## src/rtl/serializer_if.sv

```systemverilog
// rtl/serializer_if.sv - word-in / bit-out handshake bundle for the serializer
interface serializer_if #(
    parameter int DATA_W = 16,
    parameter int MOD_W  = $clog2(DATA_W)
);
    logic [DATA_W-1:0] data_i;
    logic [MOD_W-1:0]  data_mod_i;
    logic              data_val_i;
    logic              ser_data_o;
    logic              ser_data_val_o;
    logic              busy_o;

    modport master (
        output data_i, data_mod_i, data_val_i,
        input  ser_data_o, ser_data_val_o, busy_o
    );

    modport slave (
        input  data_i, data_mod_i, data_val_i,
        output ser_data_o, ser_data_val_o, busy_o
    );
endinterface

```

## src/rtl/serializer.sv

```systemverilog
// rtl/serializer.sv - parallel-to-serial converter, MSB first, per-bit valid strobe
// Optional one-entry pending buffer for gapless back-to-back words: SERIALIZER_SKID_EN
module serializer #(
    parameter int DATA_W = 16,
    parameter int MOD_W  = $clog2(DATA_W)
) (
    input  logic        clk_i,
    input  logic        arst_i,
    serializer_if.slave bus_if
);
    localparam int CNT_W = MOD_W + 1;

    typedef enum logic {IDLE, SHIFT} state_e;

    state_e            state_q;
    logic [DATA_W-1:0] shreg_q;
    logic [CNT_W-1:0]  cnt_q;
    logic              ser_data_q;
    logic              ser_val_q;
    logic              busy_q;

    logic              legal_w;
    logic [CNT_W-1:0]  len_w;
    logic              req_w;
    logic              last_w;
    logic              load_d;
    logic [DATA_W-1:0] load_data_d;
    logic [CNT_W-1:0]  load_len_d;

`ifdef SERIALIZER_SKID_EN
    logic [DATA_W-1:0] buf_data_q;
    logic [CNT_W-1:0]  buf_len_q;
    logic              buf_full_q;
`endif

    // Lengths 1 and 2 are dropped on acceptance; 0 encodes a full word.
    assign legal_w = (bus_if.data_mod_i == '0) || (bus_if.data_mod_i >= MOD_W'(3));
    assign len_w   = (bus_if.data_mod_i == '0) ? CNT_W'(DATA_W) : {1'b0, bus_if.data_mod_i};
    assign req_w   = bus_if.data_val_i && !busy_q && legal_w;
    assign last_w  = (cnt_q == CNT_W'(1));

    always_comb begin
        load_d      = 1'b0;
        load_data_d = bus_if.data_i;
        load_len_d  = len_w;
        if (state_q == IDLE) begin
            load_d = req_w;
        end else if (last_w) begin
`ifdef SERIALIZER_SKID_EN
            if (buf_full_q) begin
                load_d      = 1'b1;
                load_data_d = buf_data_q;
                load_len_d  = buf_len_q;
            end else begin
                load_d = req_w;
            end
`else
            load_d = 1'b0;
`endif
        end
    end

    always_ff @(posedge clk_i or posedge arst_i) begin
        if (arst_i) begin
            state_q    <= IDLE;
            shreg_q    <= '0;
            cnt_q      <= '0;
            ser_data_q <= 1'b0;
            ser_val_q  <= 1'b0;
            busy_q     <= 1'b0;
`ifdef SERIALIZER_SKID_EN
            buf_data_q <= '0;
            buf_len_q  <= '0;
            buf_full_q <= 1'b0;
`endif
        end else begin
            if (load_d) begin
                // First bit goes straight to the output register; the rest queue up in shreg.
                state_q    <= SHIFT;
                shreg_q    <= {load_data_d[DATA_W-2:0], 1'b0};
                cnt_q      <= load_len_d;
                ser_data_q <= load_data_d[DATA_W-1];
                ser_val_q  <= 1'b1;
            end else if (state_q == SHIFT && last_w) begin
                state_q    <= IDLE;
                shreg_q    <= '0;
                cnt_q      <= '0;
                ser_data_q <= 1'b0;
                ser_val_q  <= 1'b0;
            end else if (state_q == SHIFT) begin
                shreg_q    <= {shreg_q[DATA_W-2:0], 1'b0};
                cnt_q      <= cnt_q - CNT_W'(1);
                ser_data_q <= shreg_q[DATA_W-1];
                ser_val_q  <= 1'b1;
            end

`ifdef SERIALIZER_SKID_EN
            if (state_q == SHIFT && last_w) begin
                buf_full_q <= 1'b0;
            end else if (state_q == SHIFT && req_w) begin
                buf_data_q <= bus_if.data_i;
                buf_len_q  <= len_w;
                buf_full_q <= 1'b1;
            end
            busy_q <= (state_q == SHIFT) && !last_w && (buf_full_q || req_w);
`else
            busy_q <= load_d || ((state_q == SHIFT) && !last_w);
`endif
        end
    end

    assign bus_if.ser_data_o     = ser_data_q;
    assign bus_if.ser_data_val_o = ser_val_q;
    assign bus_if.busy_o         = busy_q;
endmodule

```

## src/flat_wrapper.sv

```systemverilog
// flat-port wrapper written by rule: the top's interface ports become plain ports
module serializer_flat 
#(
    parameter int DATA_W = 16,
    parameter int MOD_W  = $clog2(DATA_W)
)
  (clk_i, arst_i, bus_if_data_i, bus_if_data_mod_i, bus_if_data_val_i, bus_if_ser_data_o, bus_if_ser_data_val_o, bus_if_busy_o);
  serializer_if #(.DATA_W(DATA_W), .MOD_W(MOD_W)) bus_if_i ();
  input  logic clk_i;
  input  logic arst_i;
  input wire logic [$bits(bus_if_i.data_i)-1:0] bus_if_data_i;
  input wire logic [$bits(bus_if_i.data_mod_i)-1:0] bus_if_data_mod_i;
  input wire logic [$bits(bus_if_i.data_val_i)-1:0] bus_if_data_val_i;
  output wire logic [$bits(bus_if_i.ser_data_o)-1:0] bus_if_ser_data_o;
  output wire logic [$bits(bus_if_i.ser_data_val_o)-1:0] bus_if_ser_data_val_o;
  output wire logic [$bits(bus_if_i.busy_o)-1:0] bus_if_busy_o;
  assign bus_if_i.data_i = bus_if_data_i;
  assign bus_if_i.data_mod_i = bus_if_data_mod_i;
  assign bus_if_i.data_val_i = bus_if_data_val_i;
  assign bus_if_ser_data_o = bus_if_i.ser_data_o;
  assign bus_if_ser_data_val_o = bus_if_i.ser_data_val_o;
  assign bus_if_busy_o = bus_if_i.busy_o;
  serializer #(.DATA_W(DATA_W), .MOD_W(MOD_W)) u_core (.clk_i(clk_i), .arst_i(arst_i), .bus_if(bus_if_i));
endmodule
```

## config.mk

```make
export PLATFORM = asap7
export DESIGN_NAME = serializer_flat
export DESIGN_NICKNAME = d
export VERILOG_FILES = /design/src/rtl/serializer_if.sv /design/src/rtl/serializer.sv /design/src/flat_wrapper.sv
export SDC_FILE = /design/constraint.sdc
export NUM_CORES = 1
export LEC_CHECK = 0
export BUFFER_PORTS_ARGS = -buffer_cell BUFx2_ASAP7_75t_R
export CORE_MARGIN = 0.75
export CORE_UTILIZATION = 30
export CORNER = TC
export DETAILED_ROUTE_END_ITERATION = 10
export GPL_ROUTABILITY_DRIVEN = 0
export PLACE_DENSITY = 0.5
export SETUP_SLACK_MARGIN = 5.0
export SYNTH_ARGS = -nofsm -noshare
export SYNTH_HDL_FRONTEND = slang
export SYNTH_SLANG_ARGS = --single-unit
```

## constraint.sdc

```tcl
# times in ps, capacitances in fF
create_clock -name clk_i -period 270 [get_ports clk_i]
set_input_delay 13.5 -clock clk_i [delete_from_list [all_inputs] [get_ports clk_i]]
set_output_delay 13.5 -clock clk_i [all_outputs]
set_load 3 [all_outputs]
```

# Word level (Yosys, flattened, before mapping)
# Index checks and enable logic that the tools add are counted.
dict set report classes {
  order_cmp 1
  reduce_logical 11
  muxes 16
  addsub 1
  n_eq_ne 1
}
# operator n
set ops {}
lappend ops {{$mux 16} 3}
lappend ops {{$mux 5} 4}
lappend ops {{$mux 1} 9}
lappend ops {{$eq 5x1->1 const B} 1}
lappend ops {{$sub 5x1->5 const B} 1}
lappend ops {{$ge 4x2->1 const B} 1}
lappend ops {{$logic_and 1x1->1} 4}
lappend ops {{$logic_not 4->1} 1}
lappend ops {{$reduce_bool 3->1} 1}
lappend ops {{$logic_not 1->1} 2}
lappend ops {{$logic_or 1x1->1} 2}
lappend ops {{$reduce_bool 2->1} 1}
dict set report totals {
  in_bits 23
  out_inout_bits 3
  reg_bits 25
}

# Logic depth before layout (Yosys ltp)
# Gate-level depths: netlist of the first run.
dict set report logic_depth {
  ltp_word 5
  mapped_depth 6
  mapped_depth_nobuf 4
}

# Worst setup path after synthesis of the first run
# Ideal clock, no wire load.
dict set report synth_path {
  path_kind {register to register}
  from {register u_core.state_q}
  to {register u_core.ser_data_q, in the netlist u_core.bus_if.ser_data_o}
  path_stages_with_launch 7
  path_slack_ps 53.2
  arrival_ps 195.5
  required_time_ps 248.8
  cell_sequence {DFFASRHQNx1 -> BUFx6f -> AND3x4 -> OAI21x1 -> BUFx6f -> AND3x1 -> AO221x1}
}
dict set report synth_between {
  elab_chain_cells 3
  word_cells_on_any_way 5
  cone_classes {mux (3); reduce/logical (2)}
}
# item line_no
set synth_lines {}
lappend synth_lines {{start, declared} serializer.sv:15} ;# state_e state_q;
lappend synth_lines {{start signal, assigned} serializer.sv:65} ;# state_q <= IDLE;
lappend synth_lines {{start signal, assigned} serializer.sv:79} ;# state_q <= SHIFT;
lappend synth_lines {{start signal, assigned} serializer.sv:85} ;# state_q <= IDLE;
lappend synth_lines {{$logic_and 1x1->1} serializer.sv:84} ;# end else if (state_q == SHIFT && last_w) begin
lappend synth_lines {{$mux 1} serializer.sv:84}
lappend synth_lines {{$mux 1} serializer.sv:77} ;# if (load_d) begin
lappend synth_lines {{end signal, assigned} serializer.sv:82} ;# ser_data_q <= load_data_d[DATA_W-1];
lappend synth_lines {{end signal, assigned} serializer.sv:93} ;# ser_data_q <= shreg_q[DATA_W-1];
lappend synth_lines {{end, declared} serializer.sv:18} ;# logic ser_data_q;
# Parallel ways exist; a longest one is shown, timed or not.
# A chain may end at the register's enable or synchronous reset.

# Worst setup path in the final report of the first run
dict set report layout_path {
  from {register u_core.state_q}
  to {register u_core.shreg_q[9]}
}
dict set report layout_between {
  elab_chain_cells 3
  word_cells_on_any_way 5
  cone_classes {mux (3); reduce/logical (2)}
}
# item line_no
set layout_lines {}
lappend layout_lines {{$logic_and 1x1->1} serializer.sv:84}
lappend layout_lines {{$mux 16} serializer.sv:84}
lappend layout_lines {{$mux 16} serializer.sv:77}
lappend layout_lines {{end signal, assigned} serializer.sv:80} ;# shreg_q <= {load_data_d[DATA_W-2:0], 1'b0};
lappend layout_lines {{end signal, assigned} serializer.sv:91} ;# shreg_q <= {shreg_q[DATA_W-2:0], 1'b0};
lappend layout_lines {{end, declared} serializer.sv:16} ;# logic [DATA_W-1:0] shreg_q;
# Parallel ways exist; a longest one is shown, timed or not.

==> results of run 1 <==
area by class of cell:
| cell class | instances | area (µm²) | area share |
|---|---|---|---|
| Tie cell | 24 | 1.05 | 0.0418 |
| Multi-Input combinational cell | 64 | 7.36 | 0.293 |
| Inverter | 25 | 1.11 | 0.0441 |
| Timing Repair Buffer | 63 | 4.64 | 0.185 |
| Clock buffer | 3 | 0.219 | 0.00871 |
| Tap cell | 56 | 1.63 | 0.0650 |
| Sequential cell | 24 | 9.10 | 0.362 |
kinds of logic (layout without fill, tap and decap cells):
group                     Yosys count  in the layout  synth area share
DFF                                24             24             0.489
buffers and inverters              34             91             0.113
and+or+nand+nor                    33             33             0.178
other                               1             24           0.00235
AOI/OAI and AO/OA                  30             30             0.209
xor gates and xnor gates            1              1           0.00862
worst paths after layout:
check                                      to  slack [ps]  cells after the start
max reg2reg                 u_core.shreg_q[9]          36                      5
max                         u_core.shreg_q[9]          36                      5
min reg2reg                 u_core.shreg_q[3]          69                      2
min in group asynchronous   u_core.shreg_q[5]          11                      2
max in group asynchronous  u_core.shreg_q[14]         221                      2
min                           u_core.cnt_q[0]           4                      4
flip-flops by register name, indices dropped and copies added (netlist names):
signal,flops
u_core.bus_if.busy_o,1
u_core.bus_if.ser_data_o,1
u_core.bus_if.ser_data_val_o,1
u_core.cnt_q,5
u_core.shreg_q,15
u_core.state_q,1
what timing repair did:
action                    in CTS  in global routing
hold endpoints to repair      19                  0
gates resized for setup        0                  0
hold buffers                  35                  0
cell usage in the layout, fill, tap and decap left out, drive strengths merged:
cell,n
DFFASRHQN,24
AO21,5
AND4,1
OR3,2
OAI21,2
AND3,20
OAI22,2
OA21,1
AOI21,2
BUF,66
XNOR2,1
AO221,17
AO32,1
AND5,2
NOR2,4
INV,25
NAND2,1
TIEHI,24
OR2,3
power by group through the flow:
stage,combinational [mW],sequential [mW],clock (mW)
after detailed placement,0.235,0.198,0
after global placement,0.233,0.198,0
after CTS,0.244,0.194,0.0430
final,0.243,0.194,0.0413
after global routing,0.258,0.197,0.0463
after floorplan,0.226,0.190,0
worst min-delay path: stages:
cell and delay, ps:
BUFx2 15, BUFx2 21, OAI22x1 13, NOR2x1 9
per-stage QoR:
stage           util  cell area, µm²  worst slack (ps)
2_1_floorplan      -            19.6              53.2
3_3_place_gp   0.377            22.3              46.7
3_5_place_dp   0.377            22.3              41.1
4_1_cts        0.424            25.1              37.6
5_1_grt        0.424            25.1              29.9
6_report       0.424            25.1              36.0
routing by layer:
layer,vias to the layer above,GRT usage
M7,-,0
M6,0,0
M5,0,0.00688
M4,10,0.0230
M3,76,0.109
M2,812,0.130
M1,568,-
==> summary.md, run 1 <==
| Metric | Value |
|---|---|
| Setup Crit Path Kind | reg2reg |
| Inserted Clock Buffers | 3 |
| Sw Pwr | 0.187 mW |
| Final hold violations | 0 |
| Clk_skew | 4.47 ps |
| Clock power frac | 0.086 |
| Area growth from synthesis to layout | 35.0% |
| Nets | 228 |
| Slowest cell delay on critical path | 75 ps |
| Total power per unit cell area | 19100 mW/mm² |
| CTS root buffer | BUFx2 |
| Layout cell share with drive strength beyond 1 | 0.369 |
| Final WL | between 300 and 400 µm |
| Share of the synthesized area in the top cell type | 0.489 |
| Die width | 9.37 µm |
| Leak | 14.9 nW |
| Net Sw Frac | 0.390 |
| Fill cells | about 310 |
| M3 wire len | 177 µm |
| RSZ-0062 raised after global routing | false |
| P_int | between 0.2 and 0.3 mW |
| Ant diodes | 0 |
| Clock sink count | 24 |
| Routed length per instance | 1.44 µm |
| Starting Density | 0.314 |
| Top sig layer | M5 |
| Row count | 28 |
| CP startpoint | u_core.state_q |
| Slowest-stage cell, CP | DFFASRHQNx1 |
| Cells after Synth | 123 |
| Fin cells | 259 |
| Combinational share of power | 0.508 |
| Critical path arrival | 266 ps |
| Critical-path cell list | AND3x4 -> OAI21x1 -> BUFx3 -> AND3x1 -> AO221x1 |
| CP startpoint kind | flip-flop |
| Later-pin clock latency in the skew report | 48 ps |
| H-tree levels | 1 |
| Placed cells | 221 |
| Maximum VDD drop | about 0.0037 V |
| Clock Pin Slew Worst Setup and Hold Paths | approximately 37 ps |
| Max-slew violation count | 0 |
| Max cap viols | 0 |
| # setup viols final | 0 |
| Pre-antenna DRT Iters | 3 |
| Min Tclk post-route | 234 ps |
| FFs w/ async S/R, synth | 1.00 |
| Top cells by area, synth | DFFASRHQNx1 49%, AO221x1 13%, AND3x1 8.9%, INVx1 5.6%, BUFx6f 3.1% |
| Global-route usage over all layers | 0.0555 |
| Detailed Route Iter0 Violations | 30 |
| Sequential share of power | 0.406 |
| Cell taking the most area after synthesis | DFFASRHQNx1 |
| Fin crit share | 0.867 |
| Die area | roughly 88 µm² |
| Core footprint | 59.2 µm² |
| Setup TNS | 0 ps |
| Seq/Total Area, Yosys | 0.489 |
| Final ANT Viol Nets | 0 |
| Buffers added on ports | 25 |
| Critical Path Sink Type | flip-flop |
| Hold crit path type | in2reg |
| Min Hold Slack | 3.60 ps |
| Cell Area, Synth | 18.6 µm² |
| Main flop type after synthesis | DFFASRHQNx1 |
| IO Pins | 26 |
| Grt total ovfl | 0 |
| Number of global-route vias before repair | 1404 |
| Max clock buf depth | 2 |
| Synth unique cells | 25 |
| Worst Min Path Start | bus_if_data_mod_i[0] |
| Drt drc | 0 |
| Relative slew slack | 0.339 |
| Die H | approximately 9.4 µm |
| Most frequent cells after synthesis | 24 x DFFASRHQNx1, 24 x INVx1, 19 x AND3x1 |
| #FFs+latches synth | 24 |
| CP Max Fanout | 23 |
| Yosys Warn Count | 1 |
| Wl on M2 | between 150 and 200 µm |
| First-pass GRT wire length | 624 µm |
| Fmax | between 4000 and 5000 MHz |
| Reg-to-reg startpoint | u_core.state_q |
| Syn_area_per_cell | 0.151 µm² |
| Buf+Inv Stages, Crit Path | 1 |
| M4 Wirelength | ~29 µm |
| Least-Margin Pin Slew | 211 ps |
| Largest net degree at the start of global routing | 26 |
| Outcome | finished clean |
| Post-CTS setup buffers | 0 |
| DR vias | 1466 |
| Worst Path Required | 302 ps |
| CP top delay family | flip-flops |
| Clock tree from TritonCTS | built |
| Dpl hpwl | 246 µm |
| Total power | 0.479 mW |
| Detailed-route vias per instance | 5.66 |
No activity file was read; power rests on OpenSTA's default activity.
==> inputs of run 2 (changes only) <==
- GPL_TIMING_DRIVEN: not set -> 0
- RECOVER_POWER: not set -> 25
==> run 2 against run 1 <==
Maximum frequency fell by 2.1%; die area did not move; clock-buffer cell count is the same; setup slack worse by 4.9 ps; clock power grew 3%; worst hold slack got worse by 1.3 ps; clock skew shrank 0.14 ps; combinational power up 12%; register-to-register slack worse by 5 ps; critical path type unchanged; critical endpoint is now u_core.shreg_q[15]; highest routed layer unchanged.
==> summary.md, run 2 (same netlist as run 1, synthesis figures left out) <==
| Metric | Value |
|---|---|
| Clock sink count | 24 (unchanged) |
| CTS root buffer | BUFx2 |
| Least-Margin Pin Slew | 207 ps (-4.42 ps) |
| Fin crit share | 0.885 (+0.0183) |
| Setup Crit Path Kind | reg2reg |
| Routed length per instance | 1.43 µm (-0.81%) |
| Critical path arrival | 272 ps (+6 ps) |
| Grt M2 use | 0.128 (-0.00176) |
| Starting Density | 0.314 (unchanged) |
| CP startpoint kind | flip-flop |
| Total power per unit cell area | 19500 mW/mm² (+2.0%) |
| Nets | 235 (+3.1%) |
| Multi-input gate area | 7.36 µm² (unchanged) |
| GR Util M4 | 0.0211 (-0.00188) |
| Detailed-route vias per instance | 5.60 (-1.0%) |
| H-tree levels | 1 (unchanged) |
| Max clock buf depth | 2 (unchanged) |
| Buffers added on ports | 25 (unchanged) |
| Dpl hpwl | 261 µm (+6.1%) |
| Detailed Route Iter0 Violations | 28 (-6.7%) |
| Number of flip-flops under the largest register name | 15 (unchanged) |
| Clock tree from TritonCTS | built |
| Post-DP Area | 23.1 µm² (+3.3%) |
| Busiest layer in global routing | M2 |
| Number of global-route vias before repair | 1490 (+6.1%) |
| Inserted Clock Buffers | 3 (unchanged) |
| Area growth from synthesis to layout | 39.3% |
| RSZ-0062 raised after global routing | false |
| DR vias | 1490 (+1.6%) |
| Commonest non-fill, non-tap cells in the layout | 68 x BUFx2, 24 x INVx1, 24 x DFFASRHQNx1, 24 x TIEHIx1, 19 x AND3x1 |
| Largest net degree at the start of global routing | 25 (-3.8%) |
| Leading cell type in the layout, fill and taps excluded | BUFx2 |
| Min Tclk post-route | 239 ps (+4.93 ps) |
| Grt total ovfl | 0 (unchanged) |
| Relative slew slack | 0.353 (+0.0138) |
| Die area | 87.9 µm² (unchanged) |
| Die width | 9.37 µm (unchanged) |
| Most flop-heavy register | u_core.shreg_q |
| Final ANT Viol Nets | 0 (unchanged) |
| Global-route usage over all layers | 0.0563 (+0.000779) |
| Leak | 16.1 nW (+8.5%) |
| Final hold violations | 0 (unchanged) |
| Maximum VDD drop | 0.00321 V (-13%) |
| Max cap viols | 0 (unchanged) |
| Row count | 28 (unchanged) |
| Worst Path Required | 303 ps (about the same) |
| Drt drc | 0 (unchanged) |
| Total power | 0.504 mW (+5.3%) |
| Die H | 9.37 µm (unchanged) |
| CP Max Fanout | 10 (-57%) |
| Fill cells | 331 (+6.1%) |
| Critical Path Sink Type | flip-flop |
| Hold crit path type | in2reg |
| Core footprint | 59.2 µm² (unchanged) |
| Ant diodes | 0 (unchanged) |
| IO Pins | 26 (unchanged) |
| Clock Pin Slew Worst Setup and Hold Paths | 40 ps (+2 ps) |
| Fmax | 4180 MHz (-2.1%) |
| Max-slew violation count | 0 (unchanged) |
| Outcome | finished clean |
| # setup viols final | 0 (unchanged) |
| M3 Track Usage GR | 0.115 (+0.00542) |
| Pre-antenna DRT Iters | 2 (-1) |
| Dpl ws | 38.6 ps (-2.42 ps) |
| Post-route cell area | 25.9 µm² (+3.2%) |
| Setup TNS | 0 ps (unchanged) |
| Regs by FF count | u_core.shreg_q: 15 flops, u_core.cnt_q: 5 flops |
| Register area | 9.10 µm² (unchanged) |
| Later-pin clock latency in the skew report | 49 ps (about the same) |
| Layout cell share with drive strength beyond 1 | 0.390 (+0.0210) |
| Final worst slack | 31.0 ps (-4.93 ps) |
| Final WL | 381 µm (+1.9%) |
| First-pass GRT wire length | 648 µm (+3.8%) |
| Clk_skew | 4.33 ps (-0.139 ps) |
## run 2: cell count changes in the layout (fill, tap and decap cells not counted)
cell    previous run  this run
BUFx6f             0         4
BUFx4f             0         1
BUFx3              3         0
BUFx2             63        68
## run 2: layer usage
layer	up-vias	wire, µm
M2	835	163
M4	12	27
M1	582	-
M7	-	0
M5	0	8
M6	0	0
M3	61	181
## run 2: layout make-up
| cell class | instances | area share |
|---|---|---|
| tie | 24 | 0.0405 |
| sequential | 24 | 0.351 |
| buffer | 9 | 0.0383 |
| tap | 56 | 0.0630 |
| multi-input combinational | 64 | 0.284 |
| timing repair buffer | 61 | 0.172 |
| clock buffer | 3 | 0.00844 |
| inverter | 25 | 0.0428 |
## run 2: worst paths after layout
check,start,to,slack (ps),cells after the start
setup / recovery,u_core.state_q,u_core.shreg_q[15],31,6
hold / removal,bus_if_data_mod_i[2],u_core.cnt_q[2],2,3
setup reg to reg,u_core.state_q,u_core.shreg_q[15],31,6
hold reg to reg,u_core.shreg_q[3],u_core.shreg_q[4],70,2
max in group asynchronous,arst_i,u_core.bus_if.ser_data_o,224,2
min in group asynchronous,arst_i,u_core.shreg_q[6],11,2
## run 2: critical path, stage by stage, from the launching register on
cell         delay [ps]
DFFASRHQNx1          69
BUFx6f               27
AND3x4               28
OAI21x1              18
BUFx6f               31
AND3x1               25
AO221x1              21
## run 2: what timing repair did
action,in CTS,in global routing
endpoints found under the hold margin,19,1
hold buffers,35,1
setup buffers,0,0
resized for setup,0,0
## run 2: per-stage QoR
stage,hold slack (ps),cells,utilization
2_1_floorplan,21.4,146,-
3_3_place_gp,38.4,227,0.390
3_5_place_dp,38.5,227,0.390
4_1_cts,0.872,265,0.436
5_1_grt,1.80,266,0.438
6_report,2.29,266,0.438
## run 2: power by group
| group | total [mW] | internal (mW) | switching (mW) | leakage [nW] |
|---|---|---|---|---|
| clock | 0.0425 | 0.0117 | 0.0308 | 0.205 |
| sequential | 0.189 | 0.163 | 0.0255 | 3.98 |
| combinational | 0.272 | 0.135 | 0.138 | 12.0 |
==> inputs of run 3 (changes only) <==
- CTS_BUF_LIST: not set -> BUFx8_ASAP7_75t_R
==> run 3 against run 2 <==
Maximum frequency grew 2.4%; routed wire length shrank 2.1%; highest routed layer unchanged; first-iteration DRC count grew 32%; sequential power is essentially flat; clock skew shrank 2.7 ps.
==> summary.md, run 3 (same netlist as run 1, synthesis figures left out) <==
| Metric | Value |
|---|---|
| Outcome | finished clean |
| Leading cell type in the layout, fill and taps excluded | BUFx2 |
| Commonest non-fill, non-tap cells in the layout | 48 x BUFx2, 24 x INVx1, 24 x DFFASRHQNx1, 24 x TIEHIx1, 19 x AND3x1 |
| First-pass GRT wire length | 625 µm (-3.5%) |
| CP Max Fanout | 10 (unchanged) |
| Ant diodes | 0 (unchanged) |
| Grt total ovfl | 0 (unchanged) |
| Buffers added on ports | 25 (unchanged) |
| Min Tclk post-route | 233 ps (-5.53 ps) |
| Clk_skew | 1.67 ps (-2.67 ps) |
| Final hold violations | 0 (unchanged) |
| Critical Path Sink Type | flip-flop |
| Top sig layer | M5 |
| Final WL | 373 µm (-2.1%) |
| Detailed-route vias per instance | 5.79 (+3.4%) |
| Post-CTS Resized | 0 (unchanged) |
| Most flop-heavy register | u_core.shreg_q |
| Total power per unit cell area | 21200 mW/mm² (+8.9%) |
| M3 wire len | 174 µm (-3.9%) |
| DR vias | 1442 (-3.2%) |
| Setup TNS | 0 ps (unchanged) |
| IO Pins | 26 (unchanged) |
| Die width | 9.37 µm (unchanged) |
| Global-route usage over all layers | 0.0550 (-0.00124) |
| Clock tree from TritonCTS | built |
| Post-DP Area | 23.1 µm² (unchanged) |
| Detailed Route Iter0 Violations | 37 (+32%) |
| Pre-antenna DRT Iters | 2 (unchanged) |
| Relative slew slack | 0.351 (-0.00214) |
| Least-Margin Pin Slew | 208 ps (+0.686 ps) |
| Row count | 28 (unchanged) |
| Clock Pin Slew Worst Setup and Hold Paths | 16 ps (-23 ps) |
| Drt drc | 0 (unchanged) |
| Max cap viols | 0 (unchanged) |
| CP startpoint kind | flip-flop |
| Reg-to-reg startpoint | u_core.state_q |
| Worst Path Required | 298 ps (-4 ps) |
| Core footprint | 59.2 µm² (unchanged) |
| Maximum VDD drop | 0.00466 V (+45%) |
| Fmax | 4280 MHz (+2.4%) |
| Later-pin clock latency in the skew report | 45 ps (-4 ps) |
| CP startpoint | u_core.state_q |
| Wl on M2 | 162 µm (-0.61%) |
| Die area | 87.9 µm² (unchanged) |
| Nets | 218 (-7.2%) |
| M4 Wirelength | 30 µm (+11%) |
| H-tree levels | 1 (unchanged) |
| Die H | 9.37 µm (unchanged) |
| Layout cell share with drive strength beyond 1 | 0.337 (-0.0537) |
| Largest net degree at the start of global routing | 25 (unchanged) |
| Min Hold Slack | 5.31 ps (+3.03 ps) |
| Regs by FF count | u_core.shreg_q: 15 flops, u_core.cnt_q: 5 flops |
| Max-slew violation count | 0 (unchanged) |
| Number of flip-flops under the largest register name | 15 (unchanged) |
| CTS root buffer | BUFx8 |
| Dpl hpwl | 261 µm (unchanged) |
| Fin crit share | 0.865 (-0.0205) |
| Worst Min Path Start | bus_if_data_i[0] |
| Hold crit path type | in2reg |
| Leak | 15.5 nW (-4.0%) |
| Starting Density | 0.314 (unchanged) |
| Routed length per instance | 1.50 µm (+4.6%) |
| Critical path arrival | 262 ps (-10 ps) |
| Post-route cell area | 25.0 µm² (-3.6%) |
| Number of global-route vias before repair | 1409 (-5.4%) |
| Max clock buf depth | 2 (unchanged) |
| Area growth from synthesis to layout | 34.2% |
| Setup Crit Path Kind | reg2reg |
| Final ANT Viol Nets | 0 (unchanged) |
| # setup viols final | 0 (unchanged) |
| Clock sink count | 24 (unchanged) |
| Final worst slack | 36.6 ps (+5.53 ps) |
| Inserted Clock Buffers | 3 (unchanged) |
| Dpl ws | 38.6 ps (unchanged) |
| RSZ-0062 raised after global routing | false |
## run 3: cell count changes in the layout (fill, tap and decap cells not counted), sizes merged
cell  change
BUF      -17
## run 3: final cells by class
class                      count  area [µm²]
buffer                         9       0.991
clock buffer                   3       0.525
fill                         318        34.2
inverter                      25        1.11
multi-input combinational     64        7.36
sequential                    24        9.10
tap                           56        1.63
tie                           24        1.05
timing repair buffer          44        3.21
## run 3: final timing paths
check / end / slack, ps / depth (start not counted)
worst max-delay path: u_core.shreg_q[15] / 37 / 6
worst min-delay path: u_core.shreg_q[1] / 5 / 3
worst max register to register: u_core.shreg_q[15] / 37 / 6
worst min register to register: u_core.shreg_q[4] / 74 / 2
max in group asynchronous: u_core.cnt_q[4] / 218 / 2
min in group asynchronous: u_core.shreg_q[6] / 18 / 2
## run 3: what timing repair did
item / in CTS / in global routing
hold endpoints to repair: 19 / 0
hold buffers: 19 / 0
setup endpoints to repair: 0 / 0
setup buffers: 0 / 0
## run 3: per-layer routing
metal  vias to the layer above  track usage
M7                           -            0
M6                           0            0
M5                           0      0.00541
M4                          10       0.0211
M3                          69        0.112
M2                         815        0.128
M1                         548            -
## run 3: per-stage QoR
stage | total power [mW] | cells | utilization
finish | 0.529 | 249 | 0.422
global route | 0.553 | 249 | 0.422
CTS | 0.531 | 249 | 0.422
detailed placement | 0.456 | 227 | 0.390
global placement | 0.454 | 227 | 0.390
floorplan | 0.416 | 146 | -
## run 3: power by group
part | internal [mW] | leakage [nW] | switching (mW)
Sequential | 0.165 | 3.98 | 0.0254
Combinational | 0.132 | 10.8 | 0.137
Clock | 0.0381 | 0.716 | 0.0317
Total | 0.335 | 15.5 | 0.194
## run 3: worst max-delay path, stage by stage (launching register included)
cell and delay (ps):
DFFASRHQNx1 62, BUFx6f 27, AND3x4 28, OAI21x1 18, BUFx6f 31, AND3x1 25
AO221x1 21
